===== src/rtl/mipi_pkg.sv =====
// Shared constants, types and helpers for the MIPI receive / job dispatch path.
package mipi_pkg;
    localparam logic [23:0] SOF_A = 24'hEAFF99;
    localparam logic [23:0] SOF_B = 24'h99FFEA;
    localparam int          CNT_W = 16;

    typedef enum logic {
        IDLE   = 1'b0,
        SELECT = 1'b1
    } disp_state_t;

    function automatic int job_width(input int dlen);
        return dlen * 8;
    endfunction

    function automatic logic [CNT_W-1:0] sat_inc(input logic [CNT_W-1:0] v);
        return (v == {CNT_W{1'b1}}) ? v : v + CNT_W'(1);
    endfunction
endpackage


===== src/rtl/mipi_job_dispatcher_if.sv =====
// Receiver, core and status signals of the job dispatcher bundled as one interface.
interface mipi_job_dispatcher_if #(
    parameter int DLEN      = 6,
    parameter int NUM_CORES = 4
);
    localparam int JW = mipi_pkg::job_width(DLEN);

    logic                        receiving;
    logic                        data_available;
    logic [JW-1:0]               data;
    logic [NUM_CORES-1:0]        core_busy;
    logic [NUM_CORES-1:0]        core_start;
    logic [JW-1:0]               core_job;
    logic                        rx_resync;
    logic [mipi_pkg::CNT_W-1:0]  jobs_rx;
    logic [mipi_pkg::CNT_W-1:0]  jobs_dropped;
    logic [mipi_pkg::CNT_W-1:0]  rx_timeouts;
    logic [1:0]                  buf_level;

    modport slave (
        input  receiving, data_available, data, core_busy,
        output core_start, core_job, rx_resync, jobs_rx, jobs_dropped, rx_timeouts, buf_level
    );

    modport master (
        output receiving, data_available, data, core_busy,
        input  core_start, core_job, rx_resync, jobs_rx, jobs_dropped, rx_timeouts, buf_level
    );
endinterface


===== src/rtl/mipi_job_dispatcher_rr_idle_picker.sv =====
// Round-robin first-eligible search starting just after i_ptr; purely combinational.
module rr_idle_picker #(
    parameter int N = 4
) (
    input  logic [N-1:0]         i_elig,
    input  logic [$clog2(N)-1:0] i_ptr,
    output logic [N-1:0]         o_grant,
    output logic [$clog2(N)-1:0] o_idx,
    output logic                 o_found
);
    localparam int IW = $clog2(N);

    always_comb begin
        logic          w_hit;
        logic [IW-1:0] w_j;
        w_hit   = 1'b0;
        w_j     = '0;
        o_grant = '0;
        o_idx   = '0;
        for (int k = 1; k <= N; k++) begin
            w_j = IW'((int'(i_ptr) + k) % N);
            if (!w_hit && i_elig[w_j]) begin
                w_hit      = 1'b1;
                o_grant[w_j] = 1'b1;
                o_idx      = w_j;
            end
        end
        o_found = w_hit;
    end
endmodule


===== src/rtl/mipi_job_dispatcher.sv =====
// Buffers completed MIPI payloads (2 deep), dispatches them round-robin to idle
// miner cores, and watches the receiver for frames that never end.
module mipi_job_dispatcher
    import mipi_pkg::*;
#(
    parameter int DLEN       = 6,
    parameter int NUM_CORES  = 4,
    parameter int RX_TIMEOUT = 1024,
    parameter int BUSY_WAIT  = 4
) (
    input  logic                  rx_pixel_clk,
    input  logic                  reset,
    mipi_job_dispatcher_if.slave  bus
);
    localparam int JW = job_width(DLEN);
    localparam int IW = $clog2(NUM_CORES);
    localparam int PW = $clog2(BUSY_WAIT + 1);
    localparam int WW = $clog2(RX_TIMEOUT + 1);

    disp_state_t                     r_state, w_state_nxt;
    logic                            r_dav;
    logic [JW-1:0]                   r_mem [2];
    logic                            r_rd, r_wr;
    logic [1:0]                      r_level, w_level_nxt;
    logic [NUM_CORES-1:0]            r_core_start;
    logic [JW-1:0]                   r_core_job;
    logic [IW-1:0]                   r_rr;
    logic [NUM_CORES-1:0][PW-1:0]    r_pend;
    logic [WW-1:0]                   r_wd;
    logic                            r_resync;
    logic [CNT_W-1:0]                r_jobs_rx, r_jobs_dropped, r_timeouts;

    logic                            w_push, w_pop, w_accept, w_drop, w_found;
    logic [NUM_CORES-1:0]            w_elig, w_grant;
    logic [IW-1:0]                   w_idx;
    logic [JW-1:0]                   w_head;

    assign w_push   = bus.data_available & ~r_dav;
    assign w_accept = w_push & ((r_level != 2'd2) | w_pop);
    assign w_drop   = w_push & (r_level == 2'd2) & ~w_pop;
    assign w_head   = r_mem[r_rd];

    // A core is masked both while busy and for a short window after its start,
    // so a core that is slow to raise core_busy is not handed a second job.
    always_comb begin
        w_elig = '0;
        for (int i = 0; i < NUM_CORES; i++)
            w_elig[i] = ~bus.core_busy[i] & (r_pend[i] == '0);
    end

    rr_idle_picker #(.N(NUM_CORES)) u_pick (
        .i_elig  (w_elig),
        .i_ptr   (r_rr),
        .o_grant (w_grant),
        .o_idx   (w_idx),
        .o_found (w_found)
    );

    always_comb begin
        w_state_nxt = r_state;
        w_pop       = 1'b0;
        case (r_state)
            IDLE:   if (r_level != 2'd0) w_state_nxt = SELECT;
            SELECT: if (w_found && r_level != 2'd0) begin
                        w_pop = 1'b1;
                        // a pop always makes room, so the only way to empty is level 1 with no push
                        w_state_nxt = (r_level == 2'd1 && !w_push) ? IDLE : SELECT;
                    end
            default: w_state_nxt = IDLE;
        endcase
    end

    always_comb begin
        w_level_nxt = r_level;
        if (w_accept && !w_pop)      w_level_nxt = r_level + 2'd1;
        else if (!w_accept && w_pop) w_level_nxt = r_level - 2'd1;
    end

    always_ff @(posedge rx_pixel_clk) begin
        if (reset) begin
            r_state        <= IDLE;
            r_dav          <= 1'b0;
            r_rd           <= 1'b0;
            r_wr           <= 1'b0;
            r_level        <= 2'd0;
            r_core_start   <= '0;
            r_core_job     <= '0;
            r_rr           <= IW'(NUM_CORES - 1);
            r_pend         <= '0;
            r_wd           <= '0;
            r_resync       <= 1'b0;
            r_jobs_rx      <= '0;
            r_jobs_dropped <= '0;
            r_timeouts     <= '0;
        end else begin
            r_state <= w_state_nxt;
            r_dav   <= bus.data_available;
            r_level <= w_level_nxt;
            if (w_accept) begin
                r_mem[r_wr] <= bus.data;
                r_wr        <= ~r_wr;
                r_jobs_rx   <= sat_inc(r_jobs_rx);
            end
            if (w_drop)
                r_jobs_dropped <= sat_inc(r_jobs_dropped);
            r_core_start <= w_pop ? w_grant : '0;
            if (w_pop) begin
                r_rd       <= ~r_rd;
                r_core_job <= w_head;
                r_rr       <= w_idx;
            end
            for (int i = 0; i < NUM_CORES; i++) begin
                if (w_pop && w_grant[i])      r_pend[i] <= PW'(BUSY_WAIT);
                else if (bus.core_busy[i])    r_pend[i] <= '0;
                else if (r_pend[i] != '0)     r_pend[i] <= r_pend[i] - PW'(1);
            end
            r_resync <= 1'b0;
            if (!bus.receiving) begin
                r_wd <= '0;
            end else if (r_wd == WW'(RX_TIMEOUT - 1)) begin
                r_wd       <= '0;
                r_resync   <= 1'b1;
                r_timeouts <= sat_inc(r_timeouts);
            end else begin
                r_wd <= r_wd + WW'(1);
            end
        end
    end

    assign bus.core_start   = r_core_start;
    assign bus.core_job     = r_core_job;
    assign bus.rx_resync    = r_resync;
    assign bus.jobs_rx      = r_jobs_rx;
    assign bus.jobs_dropped = r_jobs_dropped;
    assign bus.rx_timeouts  = r_timeouts;
    assign bus.buf_level    = r_level;
endmodule


===== src/flat_wrapper.sv =====
// flat-port wrapper written by rule: the top's interface ports become plain ports
module mipi_job_dispatcher_flat import mipi_pkg::*;
#(
    parameter int DLEN       = 6,
    parameter int NUM_CORES  = 4,
    parameter int RX_TIMEOUT = 1024,
    parameter int BUSY_WAIT  = 4
)
  (rx_pixel_clk, reset, bus_receiving, bus_data_available, bus_data, bus_core_busy, bus_core_start, bus_core_job, bus_rx_resync, bus_jobs_rx, bus_jobs_dropped, bus_rx_timeouts, bus_buf_level);
  mipi_job_dispatcher_if #(.DLEN(DLEN), .NUM_CORES(NUM_CORES)) bus_i ();
  input  logic rx_pixel_clk;
  input  logic reset;
  input wire logic [$bits(bus_i.receiving)-1:0] bus_receiving;
  input wire logic [$bits(bus_i.data_available)-1:0] bus_data_available;
  input wire logic [$bits(bus_i.data)-1:0] bus_data;
  input wire logic [$bits(bus_i.core_busy)-1:0] bus_core_busy;
  output wire logic [$bits(bus_i.core_start)-1:0] bus_core_start;
  output wire logic [$bits(bus_i.core_job)-1:0] bus_core_job;
  output wire logic [$bits(bus_i.rx_resync)-1:0] bus_rx_resync;
  output wire logic [$bits(bus_i.jobs_rx)-1:0] bus_jobs_rx;
  output wire logic [$bits(bus_i.jobs_dropped)-1:0] bus_jobs_dropped;
  output wire logic [$bits(bus_i.rx_timeouts)-1:0] bus_rx_timeouts;
  output wire logic [$bits(bus_i.buf_level)-1:0] bus_buf_level;
  assign bus_i.receiving = bus_receiving;
  assign bus_i.data_available = bus_data_available;
  assign bus_i.data = bus_data;
  assign bus_i.core_busy = bus_core_busy;
  assign bus_core_start = bus_i.core_start;
  assign bus_core_job = bus_i.core_job;
  assign bus_rx_resync = bus_i.rx_resync;
  assign bus_jobs_rx = bus_i.jobs_rx;
  assign bus_jobs_dropped = bus_i.jobs_dropped;
  assign bus_rx_timeouts = bus_i.rx_timeouts;
  assign bus_buf_level = bus_i.buf_level;
  mipi_job_dispatcher #(.DLEN(DLEN), .NUM_CORES(NUM_CORES), .RX_TIMEOUT(RX_TIMEOUT), .BUSY_WAIT(BUSY_WAIT)) u_core (.rx_pixel_clk(rx_pixel_clk), .reset(reset), .bus(bus_i));
endmodule

===== config.mk =====
export PLATFORM = asap7
export DESIGN_NAME = mipi_job_dispatcher_flat
export DESIGN_NICKNAME = d
export VERILOG_FILES = /design/src/rtl/mipi_pkg.sv /design/src/rtl/mipi_job_dispatcher_if.sv /design/src/rtl/mipi_job_dispatcher_rr_idle_picker.sv /design/src/rtl/mipi_job_dispatcher.sv /design/src/flat_wrapper.sv
export SDC_FILE = /design/constraint.sdc
export NUM_CORES = 1
export LEC_CHECK = 0
export ABC_AREA = 1
export BUFFER_PORTS_ARGS = -buffer_cell BUFx2_ASAP7_75t_R
export CAP_MARGIN = 20
export CORE_MARGIN = 1.2
export CORE_UTILIZATION = 40
export CORNER = TC
export CTS_BUF_LIST = BUFx4_ASAP7_75t_R
export CTS_CLUSTER_DIAMETER = 25
export DETAILED_ROUTE_END_ITERATION = 10
export PLACE_DENSITY = 0.63
export SYNTH_ARGS = -nofsm -noshare
export SYNTH_HDL_FRONTEND = slang
export SYNTH_SLANG_ARGS = --single-unit

===== constraint.sdc =====
# times in ps, capacitances in fF
create_clock -name rx_pixel_clk -period 980 [get_ports rx_pixel_clk]
set_input_delay 49 -clock rx_pixel_clk [delete_from_list [all_inputs] [get_ports rx_pixel_clk]]
set_output_delay 49 -clock rx_pixel_clk [all_outputs]
set_load 1 [all_outputs]

==> impl_metrics.prom, run 1 <==
# TYPE chip_impl_metric gauge
chip_impl_metric{name="netlist_instances",unit=""} 1275
chip_impl_metric{name="h_tree_levels",unit=""} 2
chip_impl_metric{name="period_minus_slack",unit="ps"} 751
chip_impl_metric{name="net-switching-power",unit="mW"} 0.190
chip_impl_metric{name="die_height",unit="um"} 22.5
chip_impl_metric{name="tightestPinTransition",unit="ps"} 248
chip_impl_metric{name="floorplan.rows",unit=""} 74
chip_impl_metric{name="fin_crit_sh",unit=""} 0.767
chip_impl_metric{name="warnings_from_yosys",unit=""} 1
chip_impl_metric{name="drive_gt1_frac",unit=""} 0.383
chip_impl_metric{name="max_freq",unit="MHz"} 1330
chip_impl_metric{name="slew_headroom",unit=""} 0.226
chip_impl_metric{name="top_level_ports",unit=""} 159
chip_impl_metric{name="max-clock-path-buffers",unit=""} 3
chip_impl_metric{name="final_design_area_no_fill",unit="um^2"} 189
chip_impl_info{name="setup.worst_path.end_class",value="flip-flop"} 1
chip_impl_metric{name="final_hold_viol_count",unit=""} 0
chip_impl_metric{name="yosysSeqAreaShare",unit=""} 0.410
chip_impl_info{name="synth_flop_cell",value="DFFHQNx1_ASAP7_75t_R"} 1
chip_impl_metric{name="syn_to_final_growth",unit="%"} 16.3
chip_impl_info{name="synth_top_cells_by_count",value="228 x DFFHQNx1_ASAP7_75t_R, 157 x INVx1_ASAP7_75t_R, 153 x NAND2x1_ASAP7_75t_R"} 1
chip_impl_metric{name="synth_async_sr_flop_share",unit=""} 0
chip_impl_metric{name="first_pass_grt_wire_length",unit="um"} 5220
chip_impl_metric{name="power_frac_seq",unit=""} 0.497
chip_impl_metric{name="max_cap_viol_count",unit=""} 0
chip_impl_metric{name="post-route-util",unit=""} 0.470
chip_impl_metric{name="power.share.combinational",unit=""} 0.197
chip_impl_metric{name="synth_nets",unit=""} 1331
chip_impl_metric{name="design.final.nets",unit=""} 1588
chip_impl_metric{name="vias_per_cell",unit=""} 6.53
chip_impl_metric{name="floorplan.initialDensity",unit=""} 0.404
chip_impl_metric{name="timing_max_transition_violations_final",unit=""} 0
chip_impl_metric{name="dpl_cell_area",unit="um^2"} 173
chip_impl_metric{name="clock_power_share",unit=""} 0.307
chip_impl_metric{name="insertion_delay",unit="ps"} 99
chip_impl_metric{name="critical_path_peak_fanout",unit=""} 55
chip_impl_metric{name="route.antenna.remaining_nets",unit=""} 0
chip_impl_metric{name="wl",unit="um"} 3230
chip_impl_info{name="post-synth-top-count-cell",value="DFFHQNx1_ASAP7_75t_R"} 1
chip_impl_metric{name="internal_power",unit="mW"} 0.540
chip_impl_metric{name="grt_max_degree",unit=""} 76
chip_impl_metric{name="cts.sinks",unit=""} 228
chip_impl_metric{name="num_vias",unit=""} 11100
chip_impl_metric{name="pwr_density_cell",unit="nW/um^2"} 3870
chip_impl_info{name="cell_at_the_root_of_the_clock_tree",value="BUFx4_ASAP7_75t_R"} 1
chip_impl_metric{name="layout.filler_cells",unit=""} 2014
chip_impl_metric{name="swShare",unit=""} 0.260
chip_impl_metric{name="postSynthAreaPerCell",unit="um^2"} 0.127
chip_impl_info{name="cp_slowest_cell",value="INVx3_ASAP7_75t_R"} 1
chip_impl_metric{name="crit_path_max_incr_delay",unit="ps"} 139
chip_impl_metric{name="n_antenna_cell",unit=""} 0
chip_impl_info{name="netlist_top_cells_area",value="DFFHQNx1_ASAP7_75t_R 41%, NAND2x1_ASAP7_75t_R 8.2%, OA21x2_ASAP7_75t_R 8.2%, AOI21x1_ASAP7_75t_R 6.4%, AO21x1_ASAP7_75t_R 5.3%"} 1
chip_impl_metric{name="report.power.total",unit="mW"} 0.730
chip_impl_metric{name="critPathRequiredTime",unit="ps"} 1073
chip_impl_metric{name="routed_length_per_placed_instance",unit="um"} 1.89
chip_impl_metric{name="detailed_place_hpwl",unit="um"} 2110
chip_impl_info{name="startpoint_type",value="flip-flop"} 1
chip_impl_info{name="tritoncts_clock_tree",value="built"} 1
chip_impl_metric{name="io_buffer_count",unit=""} 158
chip_impl_metric{name="core-area",unit="um^2"} 401
chip_impl_metric{name="yosysTopAreaCellShare",unit=""} 0.410
chip_impl_info{name="outcome",value="finished, final reports clean"} 1
chip_impl_metric{name="groute.usage.overall",unit=""} 0.0772
chip_impl_metric{name="clk_transition_reported_paths",unit="ps"} 17
chip_impl_metric{name="flops_latches_synth",unit=""} 228
chip_impl_info{name="rsz_0062_raised_after_global_routing",value="false"} 1
chip_impl_metric{name="cts_setup_buffers",unit=""} 0
chip_impl_info{name="worstSetupPathType",value="reg2reg"} 1
chip_impl_info{name="synth.largest_area_cell",value="DFFHQNx1_ASAP7_75t_R"} 1
chip_impl_metric{name="finClkSkew",unit="ps"} 8.56
chip_impl_metric{name="drt_iter0_markers",unit=""} 216
chip_impl_metric{name="post-route-drc-count",unit=""} 0
chip_impl_metric{name="power.static_leakage",unit="nW"} 171
chip_impl_metric{name="numCtsBuffers",unit=""} 43
chip_impl_metric{name="synth.cell_area",unit="um^2"} 162
chip_impl_info{name="worstHoldPathType",value="in2reg"} 1
chip_impl_metric{name="ys_types",unit=""} 34
chip_impl_metric{name="grt_overflow_total",unit=""} 0
chip_impl_metric{name="vdd.ir_drop.worst",unit="V"} 0.00102
chip_impl_metric{name="firstDrtPassIters",unit=""} 4
chip_impl_metric{name="dieWidth",unit="um"} 22.5
chip_impl_metric{name="gp_routability_congestion",unit=""} 0.521
chip_impl_metric{name="finalSetupTns",unit="ps"} 0
chip_impl_info{name="timing.critical_path.cells",value="INVx2, NAND2x2, AND2x4, INVx4, AOI21x1, NOR2x1, NOR3x1, AOI21x1, NAND2x2, INVx3, NAND2x2, NOR2x2, OR2x2"} 1
chip_impl_metric{name="setup_viol_count_final",unit=""} 0
chip_impl_metric{name="fp.dieArea",unit="um^2"} 508
chip_impl_metric{name="via_count_of_the_first_global_routing_pass",unit=""} 10800
chip_impl_metric{name="worst_ep_arrival_time",unit="ps"} 844
chip_impl_info{name="cp_common_cell",value="NAND2x2_ASAP7_75t_R"} 1
==> cell usage in the layout (no fill, tap or decap) <==
master	instances
AND5x1_ASAP7_75t_R	1
BUFx4_ASAP7_75t_R	67
OA21x2_ASAP7_75t_R	131
AND2x2_ASAP7_75t_R	40
AO21x2_ASAP7_75t_R	10
AOI211x1_ASAP7_75t_R	1
BUFx3_ASAP7_75t_R	5
AOI21x1_ASAP7_75t_R	89
AND2x4_ASAP7_75t_R	1
OR4x1_ASAP7_75t_R	1
INVx5_ASAP7_75t_R	1
INVx1_ASAP7_75t_R	156
OAI21x1_ASAP7_75t_R	45
NAND2x1_ASAP7_75t_R	153
NAND3x1_ASAP7_75t_R	26
XOR2x2_ASAP7_75t_R	33
BUFx2_ASAP7_75t_R	273
OR2x2_ASAP7_75t_R	6
NAND2x2_ASAP7_75t_R	7
AO21x1_ASAP7_75t_R	98
NAND3x2_ASAP7_75t_R	1
NOR3x1_ASAP7_75t_R	2
DFFHQNx2_ASAP7_75t_R	1
OAI22x1_ASAP7_75t_R	1
OR3x1_ASAP7_75t_R	6
NOR2x1_ASAP7_75t_R	97
NOR2x2_ASAP7_75t_R	4
INVx3_ASAP7_75t_R	3
INVx4_ASAP7_75t_R	1
AOI221x1_ASAP7_75t_R	1
BUFx6f_ASAP7_75t_R	2
AND4x1_ASAP7_75t_R	3
DFFHQNx1_ASAP7_75t_R	227
INVx2_ASAP7_75t_R	10
AND3x1_ASAP7_75t_R	55
==> registers in the layout (all words and copies together) (netlist names) <==
name and cells:
u_core.r_mem 96, u_core.bus.core_job 48, u_core.bus.jobs_dropped 16, u_core.bus.jobs_rx 16
u_core.bus.rx_timeouts 16, u_core.r_pend 12, u_core.r_wd 11, u_core.bus.core_start 4
u_core.bus.buf_level 2, u_core.r_rr 2, u_core.bus.rx_resync 1, u_core.r_dav 1
u_core.r_rd 1, u_core.r_state 1, u_core.r_wr 1
==> logic make-up after synthesis <==
group | count (synthesis) | synth area share
XOR/XNOR | 33 | 0.0326
AND/OR/NAND/NOR | 403 | 0.236
buffers and inverters | 235 | 0.0809
flip-flops | 228 | 0.410
AO/OA/AOI/OAI | 376 | 0.241
==> metal layers <==
| layer | track usage | wire, um | up-vias |
|---|---|---|---|
| M6 | 0 | 0 | 0 |
| M2 | 0.180 | 1380 | 5960 |
| M1 | - | - | 4608 |
| M4 | 0.0283 | 247 | 132 |
| M7 | 0 | 0 | - |
| M5 | 0.0217 | 126 | 0 |
| M3 | 0.147 | 1470 | 442 |
==> final cells by class <==
class | count | area [um^2] | area share
Timing Repair Buffer | 280 | 20.6 | 0.109
Clock inverter | 4 | 0.262 | 0.00139
Tap cell | 148 | 4.32 | 0.0229
Multi-Input combinational cell | 812 | 82.7 | 0.438
Inverter | 167 | 7.55 | 0.0400
Sequential cell | 228 | 66.5 | 0.352
Clock buffer | 67 | 6.84 | 0.0362
==> stage by stage <==
step / hold slack (ps) / setup WS [ps] / instances
after CTS: 0.467 / 234 / 1702
after global placement: 53.1 / 246 / 1519
after detailed placement: 53.7 / 240 / 1519
after floorplan: 51.6 / 608 / 1275
after global routing: 0.177 / 189 / 1706
final: 10.3 / 229 / 1706
==> power groups by stage <==
stage / Sequential [mW] / Combinational (mW) / Clock, mW
finish: 0.362 / 0.144 / 0.224
global route: 0.364 / 0.151 / 0.239
CTS: 0.363 / 0.144 / 0.228
detailed placement: 0.372 / 0.136 / 0
global placement: 0.372 / 0.136 / 0
floorplan: 0.369 / 0.121 / 0
==> final timing paths <==
kind                               start  cells past startpoint  slack [ps]                           to
min                         bus_data[42]                      4          10          u_core.r_mem[1][42]
max reg2reg               u_core.r_rr[0]                     13         229             u_core.r_pend[2]
max                       u_core.r_rr[0]                     13         229             u_core.r_pend[2]
min reg2reg  u_core.bus.jobs_dropped[15]                      1          53  u_core.bus.jobs_dropped[15]
==> critical path, delay by kind of cell (launching register included) <==
| kind | cells | cell delay, ps |
|---|---|---|
| DFF | 1 | 124 |
| and+or+nand+nor | 8 | 331 |
| buffers and inverters | 3 | 226 |
| AOI/OAI and AO/OA | 2 | 37 |
==> what timing repair did <==
action | 4_1_cts | 5_1_grt
hold endpoints to repair | 111 | 4
hold buffers | 112 | 4
resized for setup | 0 | 0
No activity file was read; power rests on OpenSTA's default activity.
==> run 2, diff against run 1 <==
- PLACE_DENSITY: 0.63 -> 0.66
- clock period: 980 -> 690 ps (I/O delays scaled with it)
==> run 2 against run 1 <==
Against the previous run:
- sequential share of layout area fell by 1.3 points
- via count rose by 4.5%
- non-clock buffer count rose by 96
- global-route usage rose by 0.10 points
- cell count rose by 5.8%
- critical path depth rose by 1
- routed wire length rose by 2.6%
- register-to-register slack got worse by 74 ps
- flip-flop and latch count did not move
- total power rose by 45%
- clock power rose by 38%
- largest cell class unchanged
- highest routed layer unchanged
==> impl_metrics.prom, run 2 (synthesis results as in run 1) <==
# TYPE chip_impl_metric gauge
chip_impl_metric{name="insertion_delay",unit="ps"} 97
chip_impl_metric{name="pre_cts_ws",unit="ps"} 157
chip_impl_metric{name="clk_transition_reported_paths",unit="ps"} 17
chip_impl_metric{name="critPathRequiredTime",unit="ps"} 767
chip_impl_metric{name="slew_headroom",unit=""} 0.373
chip_impl_metric{name="largest_reg_flops",unit=""} 96
chip_impl_metric{name="finalSetupTns",unit="ps"} 0
chip_impl_info{name="rsz_0062_raised_after_global_routing",value="false"} 1
chip_impl_metric{name="vdd.ir_drop.worst",unit="V"} 0.00157
chip_impl_metric{name="design.final.nets",unit=""} 1683
chip_impl_metric{name="fp.dieArea",unit="um^2"} 508
chip_impl_info{name="outcome",value="finished, final reports clean"} 1
chip_impl_metric{name="cts_setup_buffers",unit=""} 0
chip_impl_metric{name="tightestPinTransition",unit="ps"} 201
chip_impl_metric{name="finClkSkew",unit="ps"} 7.98
chip_impl_metric{name="timing_max_transition_violations_final",unit=""} 0
chip_impl_info{name="worstHoldPathType",value="in2reg"} 1
chip_impl_metric{name="report.power.total",unit="mW"} 1.06
chip_impl_metric{name="power.static_leakage",unit="nW"} 179
chip_impl_info{name="layout.cells.most_common",value="BUFx2_ASAP7_75t_R"} 1
chip_impl_metric{name="place_inst",unit=""} 1526
chip_impl_metric{name="groute.usage.overall",unit=""} 0.0782
chip_impl_metric{name="hold_buffers",unit=""} 195
chip_impl_metric{name="io_buffer_count",unit=""} 158
chip_impl_metric{name="dieWidth",unit="um"} 22.5
chip_impl_metric{name="core-area",unit="um^2"} 401
chip_impl_metric{name="n_antenna_cell",unit=""} 0
chip_impl_metric{name="final_design_area_no_fill",unit="um^2"} 196
chip_impl_metric{name="critical_path_peak_fanout",unit=""} 21
chip_impl_metric{name="number_of_instances_resized_during_post_cts_repair",unit=""} 0
chip_impl_metric{name="drt_iter0_markers",unit=""} 204
chip_impl_metric{name="fin_crit_sh",unit=""} 0.775
chip_impl_metric{name="drive_gt1_frac",unit=""} 0.419
chip_impl_metric{name="floorplan.rows",unit=""} 74
chip_impl_metric{name="dpl_cell_area",unit="um^2"} 174
chip_impl_metric{name="firstDrtPassIters",unit=""} 4
chip_impl_metric{name="post-route-util",unit=""} 0.488
chip_impl_metric{name="grt_max_degree",unit=""} 97
chip_impl_metric{name="num_vias",unit=""} 11600
chip_impl_metric{name="post-route-drc-count",unit=""} 0
chip_impl_metric{name="grtUsagem3",unit=""} 0.154
chip_impl_info{name="top_register",value="u_core.r_mem"} 1
chip_impl_metric{name="detailed_place_hpwl",unit="um"} 2090
chip_impl_metric{name="period_minus_slack",unit="ps"} 535
chip_impl_metric{name="via_count_of_the_first_global_routing_pass",unit=""} 11200
chip_impl_metric{name="route.antenna.remaining_nets",unit=""} 0
chip_impl_metric{name="floorplan.initialDensity",unit=""} 0.404
chip_impl_metric{name="gp_routability_congestion",unit=""} 0.525
chip_impl_metric{name="post_layout_nonfiller_instances",unit=""} 1805
chip_impl_metric{name="top_level_ports",unit=""} 159
chip_impl_info{name="mostFrequentLayoutCells",value="362 x BUFx2_ASAP7_75t_R, 227 x DFFHQNx1_ASAP7_75t_R, 156 x INVx1_ASAP7_75t_R"} 1
chip_impl_metric{name="max-clock-path-buffers",unit=""} 3
chip_impl_metric{name="fin_worst_hold_slack",unit="ps"} 6.94
chip_impl_metric{name="global_route.usage.m2",unit=""} 0.177
chip_impl_metric{name="layout.filler_cells",unit=""} 2031
chip_impl_metric{name="h_tree_levels",unit=""} 2
chip_impl_metric{name="numCtsBuffers",unit=""} 42
chip_impl_metric{name="wl",unit="um"} 3310
chip_impl_metric{name="grt_overflow_total",unit=""} 0
chip_impl_info{name="worstSetupPathType",value="reg2reg"} 1
chip_impl_metric{name="m4_usage",unit=""} 0.0267
chip_impl_metric{name="worst_ep_arrival_time",unit="ps"} 611
chip_impl_metric{name="max_freq",unit="MHz"} 1870
chip_impl_metric{name="postLayoutSetupSlackWorst",unit="ps"} 155
chip_impl_metric{name="syn_to_final_growth",unit="%"} 20.6
chip_impl_metric{name="final_hold_viol_count",unit=""} 0
chip_impl_metric{name="pwr_density_cell",unit="nW/um^2"} 5410
chip_impl_metric{name="die_height",unit="um"} 22.5
chip_impl_info{name="grt_busiest_layer",value="M2"} 1
chip_impl_info{name="startpoint_type",value="flip-flop"} 1
chip_impl_info{name="tritoncts_clock_tree",value="built"} 1
chip_impl_metric{name="setup_viol_count_final",unit=""} 0
chip_impl_info{name="cell_at_the_root_of_the_clock_tree",value="BUFx4_ASAP7_75t_R"} 1
chip_impl_metric{name="routed_length_per_placed_instance",unit="um"} 1.84
chip_impl_info{name="setup.worst_path.end_class",value="flip-flop"} 1
chip_impl_metric{name="max_cap_viol_count",unit=""} 0
chip_impl_metric{name="first_pass_grt_wire_length",unit="um"} 5310
chip_impl_metric{name="vias_per_cell",unit=""} 6.45
chip_impl_metric{name="cts.sinks",unit=""} 228
run 2: final cells by class:
| cell class | count | area [um^2] | area share |
|---|---|---|---|
| clock buffer | 61 | 6.23 | 0.0318 |
| clock inverter | 13 | 0.802 | 0.00410 |
| inverter | 167 | 7.55 | 0.0386 |
| multi-input combinational | 812 | 82.7 | 0.422 |
| sequential | 228 | 66.5 | 0.340 |
| tap | 148 | 4.32 | 0.0220 |
| timing repair buffer | 376 | 27.7 | 0.142 |
run 2: routing by layer:
| layer | routed length (um) | vias up |
|---|---|---|
| M1 | - | 4802 |
| M3 | 1550 | 543 |
| M2 | 1320 | 6170 |
| M5 | 124 | 0 |
| M7 | 0 | - |
| M4 | 310 | 127 |
| M6 | 0 | 0 |
run 2: worst paths after layout:
check | start | endpoint | depth (start not counted) | slack [ps]
max | u_core.r_rr[0] | u_core.bus.jobs_rx[14] | 14 | 155
min | bus_data[19] | u_core.r_mem[0][19] | 5 | 7
max reg2reg | u_core.r_rr[0] | u_core.bus.jobs_rx[14] | 14 | 155
min reg2reg | u_core.r_wd[9] | u_core.r_wd[9] | 1 | 54
run 2: worst max-delay path, stage by stage, from the launching register on:
cell	delay, ps
DFFHQNx1_ASAP7_75t_R	50
BUFx3_ASAP7_75t_R	40
INVx2_ASAP7_75t_R	46
NAND2x2_ASAP7_75t_R	31
AND2x4_ASAP7_75t_R	34
INVx4_ASAP7_75t_R	14
AOI21x1_ASAP7_75t_R	15
NOR2x1_ASAP7_75t_R	21
NOR3x1_ASAP7_75t_R	21
AOI21x1_ASAP7_75t_R	17
OAI21x1_ASAP7_75t_R	29
NOR2x1_ASAP7_75t_R	87
INVx2_ASAP7_75t_R	65
NAND2x1_ASAP7_75t_R	20
AOI21x1_ASAP7_75t_R	13
run 2: report_power, final:
part | leakage [nW] | internal, mW | switching (mW)
clock | 8.02 | 0.161 | 0.149
combinational | 120 | 0.136 | 0.0985
sequential | 50.8 | 0.480 | 0.0345
total | 179 | 0.777 | 0.282
